## config.mk

```make
export PLATFORM = ihp-sg13g2
export DESIGN_NAME = gfx_line_sched_flat
export DESIGN_NICKNAME = d
export VERILOG_FILES = /design/src/rtl/gfx_line_sched_if.sv /design/src/rtl/gfx_line_sched.sv /design/src/flat_wrapper.sv
export SDC_FILE = /design/constraint.sdc
export NUM_CORES = 1
export LEC_CHECK = 0
export BUFFER_PORTS_ARGS = -buffer_cell sg13g2_buf_2
export CAP_MARGIN = 5
export CORE_UTILIZATION = 57
export CTS_BUF_LIST = sg13g2_buf_4
export CTS_CLUSTER_DIAMETER = 60
export DETAILED_ROUTE_END_ITERATION = 10
export HOLD_SLACK_MARGIN = 0.05
export PLACE_DENSITY = 0.84
export REMOVE_ABC_BUFFERS = 1
export SETUP_SLACK_MARGIN = 0.2
export SLEW_MARGIN = 20
export SYNTH_ARGS = -nofsm -noshare
export SYNTH_HDL_FRONTEND = slang
export SYNTH_SLANG_ARGS = --single-unit
```

## constraint.sdc

```tcl
create_clock -name clk -period 1 [get_ports clk]
set_input_delay 0.05 -clock clk [delete_from_list [all_inputs] [get_ports clk]]
set_output_delay 0.05 -clock clk [all_outputs]
set_load 0.05 [all_outputs]
```

## src/rtl/gfx_line_sched_if.sv

```systemverilog
// Signal bundle between gfx_line_sched and its neighbours: video timing, the
// CPU register bus and the fetch/render engine.
interface gfx_line_sched_if;
    logic        line_start;
    logic [8:0]  vid_vcnt;
    logic        gfx_idle;
    logic        reg_wr;
    logic [2:0]  reg_addr;
    logic [15:0] reg_wrdata;
    logic [15:0] reg_rddata;
    logic [1:0]  gfx_mode;
    logic        sprites_enable;
    logic [8:0]  scrx;
    logic [7:0]  scry;
    logic [7:0]  vline;
    logic        start;
    logic        irq;

    // Environment side: timing generator, CPU and fetch engine.
    modport master (
        output line_start, vid_vcnt, gfx_idle, reg_wr, reg_addr, reg_wrdata,
        input  reg_rddata, gfx_mode, sprites_enable, scrx, scry, vline, start, irq
    );

    // The scheduler itself.
    modport slave (
        input  line_start, vid_vcnt, gfx_idle, reg_wr, reg_addr, reg_wrdata,
        output reg_rddata, gfx_mode, sprites_enable, scrx, scry, vline, start, irq
    );
endinterface

```

## src/rtl/gfx_line_sched.sv

```systemverilog
// Per-scanline sequencer: CPU shadow registers, per-line latching of render
// parameters, start/overrun tracking and line-compare / vblank interrupts.
module gfx_line_sched #(
    parameter logic [7:0] FIRST_LINE = 8'd15,
    parameter logic [7:0] LAST_LINE  = 8'd214
) (
    input  logic             clk,
    input  logic             reset,
    gfx_line_sched_if.slave  bus
);

    typedef enum logic {
        IDLE   = 1'b0,
        RENDER = 1'b1
    } state_e;

    localparam logic [2:0] A_CTRL    = 3'd0;
    localparam logic [2:0] A_SCRX    = 3'd1;
    localparam logic [2:0] A_SCRY    = 3'd2;
    localparam logic [2:0] A_LINECMP = 3'd3;
    localparam logic [2:0] A_STATUS  = 3'd4;
    localparam logic [2:0] A_VLINE   = 3'd5;

    state_e      state_q, state_d;
    logic [4:0]  ctrl_q, ctrl_d;
    logic [8:0]  scrx_sh_q, scrx_sh_d;
    logic [7:0]  scry_sh_q, scry_sh_d;
    logic [7:0]  linecmp_q, linecmp_d;
    logic        pend_line_q, pend_line_d;
    logic        pend_vbl_q, pend_vbl_d;
    logic        overrun_q, overrun_d;
    logic [1:0]  mode_q, mode_d;
    logic        spr_q, spr_d;
    logic [8:0]  scrx_q, scrx_d;
    logic [7:0]  scry_q, scry_d;
    logic [7:0]  vline_q, vline_d;
    logic        start_q, start_d;

    logic [7:0]  tgt;
    logic        line_active;
    logic        line_hit;
    logic        vbl_hit;
    logic [2:0]  w1c;
    logic [15:0] rddata;
    logic        unused_wrdata;

    assign tgt         = bus.vid_vcnt[7:0] + 8'd1;
    assign line_active = !bus.vid_vcnt[8] && (tgt >= FIRST_LINE) && (tgt <= LAST_LINE);
    assign line_hit    = !bus.vid_vcnt[8] && (bus.vid_vcnt[7:0] == linecmp_q);
    assign vbl_hit     = (bus.vid_vcnt == ({1'b0, LAST_LINE} + 9'd1));
    assign w1c         = (bus.reg_wr && bus.reg_addr == A_STATUS) ? bus.reg_wrdata[2:0] : 3'b000;
    assign unused_wrdata = ^bus.reg_wrdata[15:9];

    // NOTE: every _d gets its hold value first so no path through this block
    // can leave a signal unassigned and infer a latch.
    always_comb begin
        state_d     = state_q;
        ctrl_d      = ctrl_q;
        scrx_sh_d   = scrx_sh_q;
        scry_sh_d   = scry_sh_q;
        linecmp_d   = linecmp_q;
        mode_d      = mode_q;
        spr_d       = spr_q;
        scrx_d      = scrx_q;
        scry_d      = scry_q;
        vline_d     = vline_q;
        start_d     = 1'b0;
        overrun_d   = overrun_q;

        if (bus.reg_wr) begin
            case (bus.reg_addr)
                A_CTRL:    ctrl_d    = bus.reg_wrdata[4:0];
                A_SCRX:    scrx_sh_d = bus.reg_wrdata[8:0];
                A_SCRY:    scry_sh_d = bus.reg_wrdata[7:0];
                A_LINECMP: linecmp_d = bus.reg_wrdata[7:0];
                default:   ;
            endcase
        end

        // A set in the same cycle as its W1C wins because it is ORed in last.
        pend_line_d = (pend_line_q & ~w1c[0]) | (bus.line_start & line_hit);
        pend_vbl_d  = (pend_vbl_q  & ~w1c[1]) | (bus.line_start & vbl_hit);
        overrun_d   = overrun_q & ~w1c[2];

        case (state_q)
            IDLE: begin
                if (bus.line_start && line_active) begin
                    state_d = RENDER;
                end
            end
            RENDER: begin
                if (bus.line_start) begin
                    state_d = line_active ? RENDER : IDLE;
                    if (!bus.gfx_idle) begin
                        overrun_d = 1'b1;
                    end
                end else if (bus.gfx_idle && !start_q) begin
                    // The idle level during the start cycle may be left over
                    // from the previous line, so it is not trusted.
                    state_d = IDLE;
                end
            end
            default: state_d = IDLE;
        endcase

        // Latch from the registered shadows, so a same-cycle CPU write only
        // reaches the following line.
        if (bus.line_start && line_active) begin
            mode_d  = ctrl_q[1:0];
            spr_d   = ctrl_q[2];
            scrx_d  = scrx_sh_q;
            scry_d  = scry_sh_q;
            vline_d = tgt;
            start_d = 1'b1;
        end
    end

    // NOTE: state registers use non-blocking assignments so every flop samples
    // the pre-edge values regardless of statement order.
    always_ff @(posedge clk) begin
        if (reset) begin
            state_q     <= IDLE;
            ctrl_q      <= '0;
            scrx_sh_q   <= '0;
            scry_sh_q   <= '0;
            linecmp_q   <= '0;
            pend_line_q <= 1'b0;
            pend_vbl_q  <= 1'b0;
            overrun_q   <= 1'b0;
            mode_q      <= '0;
            spr_q       <= 1'b0;
            scrx_q      <= '0;
            scry_q      <= '0;
            vline_q     <= '0;
            start_q     <= 1'b0;
        end else begin
            state_q     <= state_d;
            ctrl_q      <= ctrl_d;
            scrx_sh_q   <= scrx_sh_d;
            scry_sh_q   <= scry_sh_d;
            linecmp_q   <= linecmp_d;
            pend_line_q <= pend_line_d;
            pend_vbl_q  <= pend_vbl_d;
            overrun_q   <= overrun_d;
            mode_q      <= mode_d;
            spr_q       <= spr_d;
            scrx_q      <= scrx_d;
            scry_q      <= scry_d;
            vline_q     <= vline_d;
            start_q     <= start_d;
        end
    end

    always_comb begin
        rddata = 16'h0000;
        case (bus.reg_addr)
            A_CTRL:    rddata = {11'b0, ctrl_q};
            A_SCRX:    rddata = {7'b0, scrx_sh_q};
            A_SCRY:    rddata = {8'b0, scry_sh_q};
            A_LINECMP: rddata = {8'b0, linecmp_q};
            A_STATUS:  rddata = {13'b0, overrun_q, pend_vbl_q, pend_line_q};
            A_VLINE:   rddata = {8'b0, vline_q};
            default:   rddata = 16'h0000;
        endcase
    end

    assign bus.reg_rddata     = rddata;
    assign bus.gfx_mode       = mode_q;
    assign bus.sprites_enable = spr_q;
    assign bus.scrx           = scrx_q;
    assign bus.scry           = scry_q;
    assign bus.vline          = vline_q;
    assign bus.start          = start_q;
    assign bus.irq            = (pend_line_q & ctrl_q[3]) | (pend_vbl_q & ctrl_q[4]);

endmodule

```

## src/flat_wrapper.sv

```systemverilog
// flat-port wrapper written by rule: the top's interface ports become plain ports
module gfx_line_sched_flat 
#(
    parameter logic [7:0] FIRST_LINE = 8'd15,
    parameter logic [7:0] LAST_LINE  = 8'd214
)
  (clk, reset, bus_line_start, bus_vid_vcnt, bus_gfx_idle, bus_reg_wr, bus_reg_addr, bus_reg_wrdata, bus_reg_rddata, bus_gfx_mode, bus_sprites_enable, bus_scrx, bus_scry, bus_vline, bus_start, bus_irq);
  gfx_line_sched_if bus_i ();
  input  logic clk;
  input  logic reset;
  input wire logic [$bits(bus_i.line_start)-1:0] bus_line_start;
  input wire logic [$bits(bus_i.vid_vcnt)-1:0] bus_vid_vcnt;
  input wire logic [$bits(bus_i.gfx_idle)-1:0] bus_gfx_idle;
  input wire logic [$bits(bus_i.reg_wr)-1:0] bus_reg_wr;
  input wire logic [$bits(bus_i.reg_addr)-1:0] bus_reg_addr;
  input wire logic [$bits(bus_i.reg_wrdata)-1:0] bus_reg_wrdata;
  output wire logic [$bits(bus_i.reg_rddata)-1:0] bus_reg_rddata;
  output wire logic [$bits(bus_i.gfx_mode)-1:0] bus_gfx_mode;
  output wire logic [$bits(bus_i.sprites_enable)-1:0] bus_sprites_enable;
  output wire logic [$bits(bus_i.scrx)-1:0] bus_scrx;
  output wire logic [$bits(bus_i.scry)-1:0] bus_scry;
  output wire logic [$bits(bus_i.vline)-1:0] bus_vline;
  output wire logic [$bits(bus_i.start)-1:0] bus_start;
  output wire logic [$bits(bus_i.irq)-1:0] bus_irq;
  assign bus_i.line_start = bus_line_start;
  assign bus_i.vid_vcnt = bus_vid_vcnt;
  assign bus_i.gfx_idle = bus_gfx_idle;
  assign bus_i.reg_wr = bus_reg_wr;
  assign bus_i.reg_addr = bus_reg_addr;
  assign bus_i.reg_wrdata = bus_reg_wrdata;
  assign bus_reg_rddata = bus_i.reg_rddata;
  assign bus_gfx_mode = bus_i.gfx_mode;
  assign bus_sprites_enable = bus_i.sprites_enable;
  assign bus_scrx = bus_i.scrx;
  assign bus_scry = bus_i.scry;
  assign bus_vline = bus_i.vline;
  assign bus_start = bus_i.start;
  assign bus_irq = bus_i.irq;
  gfx_line_sched #(.FIRST_LINE(FIRST_LINE), .LAST_LINE(LAST_LINE)) u_core (.clk(clk), .reset(reset), .bus(bus_i));
endmodule
```

==> results.txt, run 1 <==
Most frequent cells in the layout: buf_2, tiehi, buf_1, nand2_1, a21oi_1
CP Class: register to output port
Nets: 643
Hold Vio Cnt, Final: 0
Power share of the clock group: 0.227
CP Launch Type: register
Antenna-violating nets left: 0
Max-slew violation count: 0
TritonCTS clock tree: done
Leading cell type in the layout, fill and taps excluded: buf_2
Final setup viols: 3
Largest area contributor in the netlist: dfrbpq_1
CP Capture Type: output port
Place WS: -0.04147 ns
Worst-skew pair later-pin latency: 0.28 ns
Final worst slack: -0.02869 ns
Crit-path max FO: 2
Switch Pwr: 954.3 µW
Non-Filler Instances: 609
ANT cells: 0
VDD IR max: 9.691 mV
Initial core utilization: 0.5983
Starting DRT DRC Count: 296
Chip width: 141.6 µm
DIE HEIGHT: 141.6 µm
Drt drc: 0
Minimum clock period: 1.029 ns
Ys Warns: 1
Overflow after GRT: 0
First-pass DRT Iterations: 4
Max-cap violations: 0
Final core occ: 0.7984
Register area share after synthesis: 0.4765
Synth Register Bits: 63
Largest cells by area after synthesis: dfrbpq_1, a21oi_1, o21ai_1
Hold WC Path Type: primary input to register
Max-fanout violation count: 1
# clock sinks: 63
Vias: 3,479
RSZ-0062 raised after global routing: yes
Number of global-route vias before repair: 3,549
Slowest cell on crit path: dfrbpq_2
Worst EP required: 0.95 ns
Num CTS Buffers: 17
Power per cell area: 613.8 nW/µm²
Fmax: 972.1 MHz
Slew headroom: 0.8932
Layout cell share with drive strength beyond 1: 0.2266
Port bufs: 64
Critical path arrival: 0.98 ns
Post-Route WL: 14,810 µm
Synthesized area: 6477 µm²
Leak pwr: 0.1975 µW
Row count: 27
H-tree Lvls: 4
Max clock buf depth: 2
Post-Place Cells: 548
Routed vias/inst: 5.713
Total GRT Usage: 0.1046
CTS Root Buffer Type: buf_4
Worst-path clk slew: 0.04 ns
Comb pwr share: 0.114
Cell count after synthesis: 390
Largest net degree at the start of global routing: 17
Clock Skew: 0.003657 ns
Worst path cell trace: mux2_1 > a22oi_1 > or2_1 > o21ai_1 > buf_4
Synthesis-to-finish area growth: 33.45%
Post-DR wirelength/cell: 24.31 µm
First-pass GRT wire length: 23,190 µm
Io pins: 79
Tapcell Cnt: 0
Gpl congestion: 0.5310
Period utilization: 1.029
Slew @ Worst Pin: 0.2679 ns
Core Area: 10,830 µm²
Post-DP HPWL: 11,080 µm
Status: finished with violations
Synth Area per Inst: 16.61 µm²
Yosys cell types: 35
Initial antenna violation count: 0
Die ar.: 20,050 µm²
Pint: 4351 µW
Failing checks: max-fanout violations, negative setup slack
Synth top area share: 0.4765
Sequential Power Share: 0.659
Net Sw Frac: 0.1799
Max incr delay on CP: 0.19 ns
## metal layers
| layer | vias up | wire [µm] | track usage |
|---|---|---|---|
| Metal1 | 1770 | - | - |
| Metal4 | 0 | 1010 | 0.004649 |
| Metal2 | 1550 | 7892 | 0.2780 |
| Metal3 | 159 | 5905 | 0.1511 |
| Metal5 | - | 0 | 0 |
## flip-flops by register name, summed over array words and instances, names as in the netlist
register / flops
u_core.bus.gfx_mode: 2
u_core.bus.scrx: 9
u_core.bus.scry: 8
u_core.bus.sprites_enable: 1
u_core.bus.start: 1
u_core.bus.vline: 8
u_core.ctrl_q: 5
u_core.linecmp_q: 8
u_core.overrun_q: 1
u_core.pend_line_q: 1
u_core.pend_vbl_q: 1
u_core.scrx_sh_q: 9
u_core.scry_sh_q: 8
u_core.state_q: 1
## stage by stage
step	area [µm²]	TNS, ns	hold slack, ns	total power (µW)
after floorplan	6552	-32.97	0.1027	3804
after global placement	7700	0	0.2180	4027
after detailed placement	7700	-0.3752	0.2309	4040
after CTS	8502	-0.1307	0.05039	5294
after global routing	8644	-0.5625	0.05574	5491
final	8644	-0.04722	0.07321	5305
## cells in the mapped netlist (all sizes together)
cell    number
a21oi       48
tielo        1
nand2b       9
buf         34
or2          3
nor2         7
o21ai       41
inv         14
nor3         5
tiehi        1
nor2b        7
nand4        2
and3         1
a22oi       13
nand3b      25
nand3        8
xnor2        7
a221oi       3
mux2        20
nand2       49
nor4         4
and2        13
xor2         6
a21o         1
dfrbpq      63
or4          3
or3          2
## cell type report
| type | count | area (µm²) |
|---|---|---|
| Inverter | 14 | 78.02 |
| Timing Repair Buffer | 167 | 1778 |
| Fill cell | 430 | 2183 |
| Multi-Input combinational cell | 277 | 2905 |
| Sequential cell | 63 | 3123 |
| Tie cell | 70 | 508.0 |
| Clock inverter | 1 | 5.443 |
| Clock buffer | 17 | 246.8 |
## power groups by stage
stage               sequential [µW]  clock [µW]  combinational, µW
global placement               3530           0                498
global route                   3490        1340                655
floorplan                      3560           0                248
detailed placement             3530           0                509
CTS                            3490        1230                571
finish                         3490        1200                607
## logic make-up (layout without fill, tap and decap cells)
group	count (synthesis)	count (layout)	synth area share
flops	63	63	0.4765
compound gates	106	106	0.1551
simple gates	138	138	0.2045
other cells	2	70	0.002241
xor+xnor	13	13	0.02913
mux	20	20	0.05603
buf+inv	48	199	0.07648
## worst paths after layout
check | startpoint | end | slack (ns) | cells after the start
max | u_core.overrun_q$_SDFF_PP0_ | bus_reg_rddata[2] | -0.03 | 5
min | bus_vid_vcnt[7] | u_core.pend_line_q$_SDFF_PP0_ | 0.07 | 4
max reg2reg | u_core.linecmp_q[6]$_SDFFE_PP0P_ | u_core.pend_line_q$_SDFF_PP0_ | 0.15 | 5
min reg2reg | u_core.bus.gfx_mode[1]$_SDFFE_PP0P_ | u_core.bus.gfx_mode[1]$_SDFFE_PP0P_ | 0.31 | 2
## repair_timing
action	4_1_cts	5_1_grt
hold buffers	15	1
endpoints found under the setup margin	11	25
setup buffers	19	8
hold endpoints to repair	27	1
pin swaps	16	10
resized for setup	39	15
## critical path, delay by kind of cell, from the launching register on
| family | cells | cell delay, ns |
|---|---|---|
| AND/OR/NAND/NOR | 1 | 0.12 |
| multiplexers | 1 | 0.10 |
| buffers and inverters | 1 | 0.16 |
| flip-flops | 1 | 0.19 |
| AO/OA/AOI/OAI | 2 | 0.13 |
No activity file was read; power rests on OpenSTA's default activity.
==> run 2: changes to the inputs <==
--- a/config.mk
+++ b/config.mk
@@ -7,12 +7,11 @@
 export LEC_CHECK = 0
 export BUFFER_PORTS_ARGS = -buffer_cell sg13g2_buf_2
 export CAP_MARGIN = 5
-export CORE_UTILIZATION = 57
+export CORE_UTILIZATION = 30
 export CTS_BUF_LIST = sg13g2_buf_4
 export CTS_CLUSTER_DIAMETER = 60
 export DETAILED_ROUTE_END_ITERATION = 10
 export HOLD_SLACK_MARGIN = 0.05
-export PLACE_DENSITY = 0.84
 export REMOVE_ABC_BUFFERS = 1
 export SETUP_SLACK_MARGIN = 0.2
 export SLEW_MARGIN = 20
==> constraint.sdc (replaced) <==
create_clock -name clk -period 0.9 [get_ports clk]
set_input_delay 0.045 -clock clk [delete_from_list [all_inputs] [get_ports clk]]
set_output_delay 0.045 -clock clk [all_outputs]
set_load 0.05 [all_outputs]
==> run 2 against run 1 <==
  * The run still ends with max-fanout violations, negative setup slack unresolved
  * Count of clock-buffer cells in the layout is the same
  * Final cell count grew 1.8%
  * Total power grew 14%
  * Register-to-register slack lost 0.11 ns
  * Combinational power grew 28%
  * Via count shrank 1.1%
  * Sequential power grew 11%
  * Cell area grew 8.2%
  * Hold slack lost 0.0045 ns
  * Flip-flop and latch count is the same
  * Highest routed layer unchanged
==> results.txt, run 2 (synthesis gave the netlist of run 1 again) <==
Status: finished with violations
Failing checks: max-fanout violations, negative setup slack
Row count: 38 (+41%)
Max incr delay on CP: 0.19 ns (about the same)
Comb pwr share: 0.129 (+0.015)
# clock sinks: 63 (unchanged)
Synthesis-to-finish area growth: 44.43%
Most frequent cells in the layout: tiehi, buf_1, nand2_1, a21oi_1, buf_8
Gpl congestion: 0.5097 (-4.0%)
DIE HEIGHT: 181.9 µm (+28%)
Worst-skew pair later-pin latency: 0.28 ns (about the same)
Initial antenna violation count: 0 (unchanged)
Final core occ: 0.4449 (-0.3535)
Drt drc: 0 (unchanged)
Design area: 9355 µm² (+8.2%)
First-pass GRT wire length: 23,910 µm (+3.1%)
Number of buffers and inverters on the critical path: 1 (unchanged)
Pint: 4927 µW (+13%)
Num CTS Buffers: 17 (unchanged)
Place WS: -0.1382 ns (-0.09674 ns)
Hold Vio Cnt, Final: 0 (unchanged)
Worst EP required: 0.85 ns (-0.10 ns)
Final setup viols: 8 (+5)
Post-Place Cells: 568 (+3.6%)
Non-Filler Instances: 620 (+1.8%)
Net Sw Frac: 0.1817 (+0.001810)
Worst R2R Setup Slack: 0.04 ns (-0.11 ns)
Delay-heaviest family, CP: flip-flops
Core Area: 21,030 µm² (+94%)
H-tree Lvls: 4 (unchanged)
Worst-path clk slew: 0.04 ns (about the same)
Initial core utilization: 0.3080 (-0.2903)
Max clock buf depth: 2 (unchanged)
Power share of the clock group: 0.225 (-0.002)
Max-cap violations: 0 (unchanged)
Hold WC Path Type: primary input to register
Antenna-violating nets left: 0 (unchanged)
Fmax: 969.5 MHz
# fillers: 1,280 (+200%)
Crit-path max FO: 2 (unchanged)
Slowest cell on crit path: dfrbpq_1
CTS Root Buffer Type: buf_4
ANT cells: 0 (unchanged)
Total GRT Usage: 0.06373 (-0.04086)
Port bufs: 64 (unchanged)
CP Launch Type: register
Die ar.: 33,100 µm² (+65%)
CP Capture Type: output port
Setup_tns: -0.6962 ns (-0.6490 ns)
Minimum clock period: 1.031 ns
Clock Skew: 0.004622 ns (+0.0009651 ns)
Nets: 654 (+1.7%)
Max-fanout violation count: 1 (unchanged)
Leak pwr: 0.7949 µW (+300%)
Layout cell share with drive strength beyond 1: 0.2694 (+0.04275)
Overflow after GRT: 0 (unchanged)
Chip width: 181.9 µm (+28%)
Post-DR wirelength/cell: 24.89 µm (+2.4%)
Vias: 3,442 (-1.1%)
Period utilization: 1.146
Sequential Power Share: 0.646 (-0.013)
First-pass DRT Iterations: 4 (unchanged)
Slew headroom: 0.9266 (+0.03343)
Largest net degree at the start of global routing: 17 (unchanged)
Number of global-route vias before repair: 3,540 (-0.25%)
Power per cell area: 643.7 nW/µm² (+4.9%)
Switch Pwr: 1094 µW (+15%)
Post-Route WL: 15,430 µm (+4.2%)
RSZ-0062 raised after global routing: yes
Post-DP HPWL: 11,990 µm (+8.2%)
Critical path arrival: 0.99 ns (about the same)
VDD IR max: 12.00 mV (+24%)
Io pins: 79 (unchanged)
Routed vias/inst: 5.552 (-2.8%)
CP Class: register to output port
Tapcell Cnt: 0 (unchanged)
Max-slew violation count: 0 (unchanged)
Placed Area: 7982 µm² (+3.7%)
Final worst slack: -0.1315 ns (-0.1028 ns)
Leading cell type in the layout, fill and taps excluded: tiehi
TritonCTS clock tree: done
Worst path cell trace: mux2_1 > a22oi_1 > or2_1 > o21ai_1 > buf_4
Starting DRT DRC Count: 214 (-28%)
Slew @ Worst Pin: 0.1841 ns (-0.08382 ns)
[run 2: cell count changes in the layout (fill, tap and decap cells not counted), moves of 2 or more]
| cell | delta |
|---|---|
| buf_1 | -2 |
| dfrbpq_2 | +5 |
| buf_4 | +8 |
| dlygate4sd3_1 | -5 |
| buf_8 | +32 |
| buf_16 | +3 |
| dfrbpq_1 | -5 |
| buf_2 | -25 |
[run 2: final cells by class]
cell class / count / area [µm²] / area share
Inverter: 14 / 79.83 / 0.008534
Clock inverter: 1 / 5.443 / 0.0005818
Sequential cell: 63 / 3132 / 0.3348
Timing Repair Buffer: 178 / 2462 / 0.2632
Tie cell: 70 / 508.0 / 0.05431
Clock buffer: 17 / 246.8 / 0.02638
Multi-Input combinational cell: 277 / 2921 / 0.3123
[run 2: per-layer routing]
metal / global-route usage / wire [µm] / vias to the layer above
Metal5: 0 / 0 / -
Metal4: 0.001902 / 538 / 0
Metal3: 0.1002 / 6600 / 80
Metal2: 0.1596 / 8292 / 1565
Metal1: - / - / 1797
[run 2: worst min-delay path, cell delays in order]
cell and delay, ns:
buf_2 0.12, buf_8 0.12, a21oi_1 0.03
[run 2: metrics by stage]
stage | hold WS (ns) | power, µW
after floorplan | 0.09772 | 4227
after global placement | 0.2202 | 4531
after detailed placement | 0.2240 | 4542
after CTS | 0.05401 | 6003
after global routing | 0.05500 | 6247
final | 0.06874 | 6022
[run 2: worst paths after layout]
kind	start	end	cells after the start
worst max-delay path	u_core.overrun_q$_SDFF_PP0_	bus_reg_rddata[2]	5
worst min-delay path	reset	u_core.bus.vline[0]$_SDFFE_PP0P_	3
worst max register to register	u_core.linecmp_q[6]$_SDFFE_PP0P_	u_core.pend_line_q$_SDFF_PP0_	5
worst min register to register	u_core.bus.sprites_enable$_SDFFE_PP0P_	u_core.bus.sprites_enable$_SDFFE_PP0P_	2
[run 2: timing repair]
item                                   CTS  global route
gates resized for setup                 65            65
endpoints found under the hold margin   28             0
setup endpoints to repair               40            61
hold buffers                            11             0
setup buffers                           14             9
pin swaps                               15            21
[run 2: power by group through the flow]
stage	sequential, µW	clock (µW)	combinational [µW]
after floorplan	3950	0	275
after detailed placement	3930	0	617
after global placement	3920	0	607
final	3890	1350	777
after CTS	3890	1390	719
after global routing	3890	1520	838
==> run 3: changes to the inputs <==
--- a/config.mk
+++ b/config.mk
@@ -8,7 +8,6 @@
 export BUFFER_PORTS_ARGS = -buffer_cell sg13g2_buf_2
 export CAP_MARGIN = 5
 export CORE_UTILIZATION = 30
-export CTS_BUF_LIST = sg13g2_buf_4
 export CTS_CLUSTER_DIAMETER = 60
 export DETAILED_ROUTE_END_ITERATION = 10
 export HOLD_SLACK_MARGIN = 0.05
==> run 3 against run 2 <==
  * The run still ends with max-fanout violations, negative setup slack unresolved
  * Die area stayed put
  * Clock skew fell by 0.00070 ns
  * Via count rose by 1.5%
  * Count of clock-buffer cells in the layout unchanged
  * Highest routed layer is now Metal5
  * Setup slack worse by 0.016 ns
  * Hold slack lost 0.012 ns
  * Global-route usage increased by 0.20 points
  * Flip-flop and latch count did not move
  * Cell area rose by 6.0%
  * Total power rose by 39%
  * Final cell count grew 2.1%
==> results.txt, run 3 (synthesis gave the netlist of run 1 again) <==
Largest net degree at the start of global routing: 17 (unchanged)
# fillers: 1,230 (-3.9%)
Power share of the clock group: 0.440 (+0.215)
First-pass GRT wire length: 24,460 µm (+2.3%)
Drt drc: 0 (unchanged)
Antenna-violating nets left: 0 (unchanged)
Initial core utilization: 0.3080 (unchanged)
Worst-skew pair later-pin latency: 0.29 ns (about the same)
Tapcell Cnt: 0 (unchanged)
Worst path cell trace: mux2_1 > a22oi_1 > or2_1 > o21ai_1 > buf_4
Number of global-route vias before repair: 3,558 (+0.51%)
Net Sw Frac: 0.1743 (-0.007352)
Num CTS Buffers: 17 (unchanged)
Max clock buf depth: 2 (unchanged)
Final worst slack: -0.1472 ns (-0.01572 ns)
Die ar.: 33,100 µm² (unchanged)
Row count: 38 (unchanged)
Crit-path max FO: 3 (+1)
CP Launch Type: register
Slew headroom: 0.9263 (about the same)
Power per cell area: 844.0 nW/µm² (+31%)
CTS Root Buffer Type: buf_8
Slowest cell on crit path: dfrbpq_2
ANT cells: 0 (unchanged)
# clock sinks: 63 (unchanged)
Place WS: -0.1382 ns (unchanged)
Critical path arrival: 1.00 ns (about the same)
Comb pwr share: 0.094 (-0.035)
Hold Vio Cnt, Final: 0 (unchanged)
Period utilization: 1.164 (+0.01746)
Io pins: 79 (unchanged)
Leak pwr: 0.7779 µW (-2.1%)
TritonCTS clock tree: done
Critical Path Start: u_core.scry_sh_q[3]$_SDFFE_PP0P_
Failing checks: max-fanout violations, negative setup slack
First-pass DRT Iterations: 4 (unchanged)
Final setup viols: 10 (+2)
Max-fanout violation count: 1 (unchanged)
VDD IR max: 8.990 mV (-25%)
Layout cell share with drive strength beyond 1: 0.2654 (-0.003952)
R2r startpoint: u_core.scry_sh_q[3]$_SDFFE_PP0P_
Synthesis-to-finish area growth: 53.08%
Port bufs: 64 (unchanged)
Fmax: 954.9 MHz (-1.5%)
Switch Pwr: 1459 µW (+33%)
H-tree Lvls: 4 (unchanged)
CP Class: register to output port
Critical path depth in cells: 5 (unchanged)
Routed vias/inst: 5.520 (-0.57%)
Status: finished with violations
Max incr delay on CP: 0.19 ns (about the same)
Sequential Power Share: 0.467 (-0.179)
Max-cap violations: 0 (unchanged)
Most frequent cells in the layout: buf_1, tiehi, nand2_1, a21oi_1, buf_2
Critical Path End: bus_reg_rddata[3]
Worst R2R Setup Slack: -0.11 ns (-0.15 ns)
Post-DP HPWL: 11,990 µm (unchanged)
Clock Skew: 0.003921 ns (-0.0007008 ns)
RSZ-0062 raised after global routing: yes
Post-DR wirelength/cell: 25.28 µm (+1.6%)
Number of buffers and inverters on the critical path: 1 (unchanged)
Core Area: 21,030 µm² (unchanged)
Hold_sp: reset
Hold WC Path Type: primary input to register
Chip width: 181.9 µm (unchanged)
Max-slew violation count: 0 (unchanged)
Setup_tns: -0.9294 ns (-0.2331 ns)
Initial antenna violation count: 0 (unchanged)
R2R Path End: u_core.bus.scry[3]$_SDFFE_PP0P_
Leading cell type in the layout, fill and taps excluded: buf_1
CP Capture Type: output port
Starting DRT DRC Count: 231 (+7.9%)
Delay-heaviest family, CP: flip-flops
Overflow after GRT: 0 (unchanged)
Worst-path clk slew: 0.03 ns (about the same)
Vias: 3,494 (+1.5%)
Total GRT Usage: 0.06568 (+0.001955)
Gpl congestion: 0.5097 (unchanged)
Post-Route WL: 16,000 µm (+3.7%)
Minimum clock period: 1.047 ns (+0.01571 ns)
DIE HEIGHT: 181.9 µm (unchanged)
Worst EP required: 0.85 ns (about the same)
R2R cell count: 10 (+5)
Pint: 6909 µW (+40%)
Nets: 667 (+2.0%)
Slew @ Worst Pin: 0.1847 ns (+0.0006254 ns)
-- run 3: cell count changes in the layout (fill, tap and decap cells not counted) --
cell	delta
buf_16	+16
buf_4	-14
buf_1	+10
buf_8	-4
buf_2	+3
dlygate4sd3_1	+2
-- run 3: worst min-delay path, delay by kind of cell --
kind,cells,cell delay [ns]
buf+inv,2,0.23
compound gates,1,0.03
-- run 3: worst min-delay path by stage --
stage | to | slack, ns | depth (start not counted)
CTS | u_core.ctrl_q[1]$_SDFFE_PP0P_ | 0.05 | 3
detailed placement | u_core.scrx_sh_q[8]$_SDFFE_PP0P_ | 0.22 | 3
floorplan | u_core.bus.gfx_mode[0]$_SDFFE_PP0P_ | 0.1 | 1
finish | u_core.ctrl_q[1]$_SDFFE_PP0P_ | 0.06 | 3
global placement | u_core.scrx_sh_q[8]$_SDFFE_PP0P_ | 0.22 | 3
global route | u_core.ctrl_q[1]$_SDFFE_PP0P_ | 0.07 | 3
-- run 3: power groups by stage --
stage               clock (µW)  sequential [µW]  combinational, µW
CTS                       3730             3900                729
floorplan                    0             3950                275
global placement             0             3920                607
detailed placement           0             3930                617
finish                    3680             3900                784
global route              3860             3910                844
-- run 3: repair_timing --
action	4_1_cts	5_1_grt
hold buffers	13	0
gates resized for setup	69	56
setup endpoints to repair	34	63
pin swaps	17	28
endpoints found under the hold margin	31	0
setup buffers	16	18
-- run 3: cell type report --
class	instances	area, µm²	share of cell area
sequential	63	3132	0.3158
multi-input combinational	277	2921	0.2946
timing repair buffer	191	2520	0.2542
clock buffer	17	749.3	0.07557
tie	70	508.0	0.05124
inverter	14	79.83	0.008051
clock inverter	1	5.443	0.0005489
-- run 3: metrics by stage --
step,instance area (µm²),total power (µW),hold WS (ns),utilization,cells
after floorplan,6552,4227,0.09772,-,424
after CTS,9451,8364,0.05071,0.4494,615
after detailed placement,7982,4542,0.2240,0.3796,568
final,9916,8369,0.05644,0.4715,633
after global placement,7982,4531,0.2202,0.3796,568
after global routing,9916,8611,0.06938,0.4715,633
-- run 3: routing by layer --
layer | routed length (µm) | vias up | GRT usage
Metal5 | 42 | - | 0
Metal1 | - | 1822 | -
Metal4 | 507 | 5 | 0.001902
Metal2 | 8807 | 1570 | 0.1673
Metal3 | 6643 | 97 | 0.1012
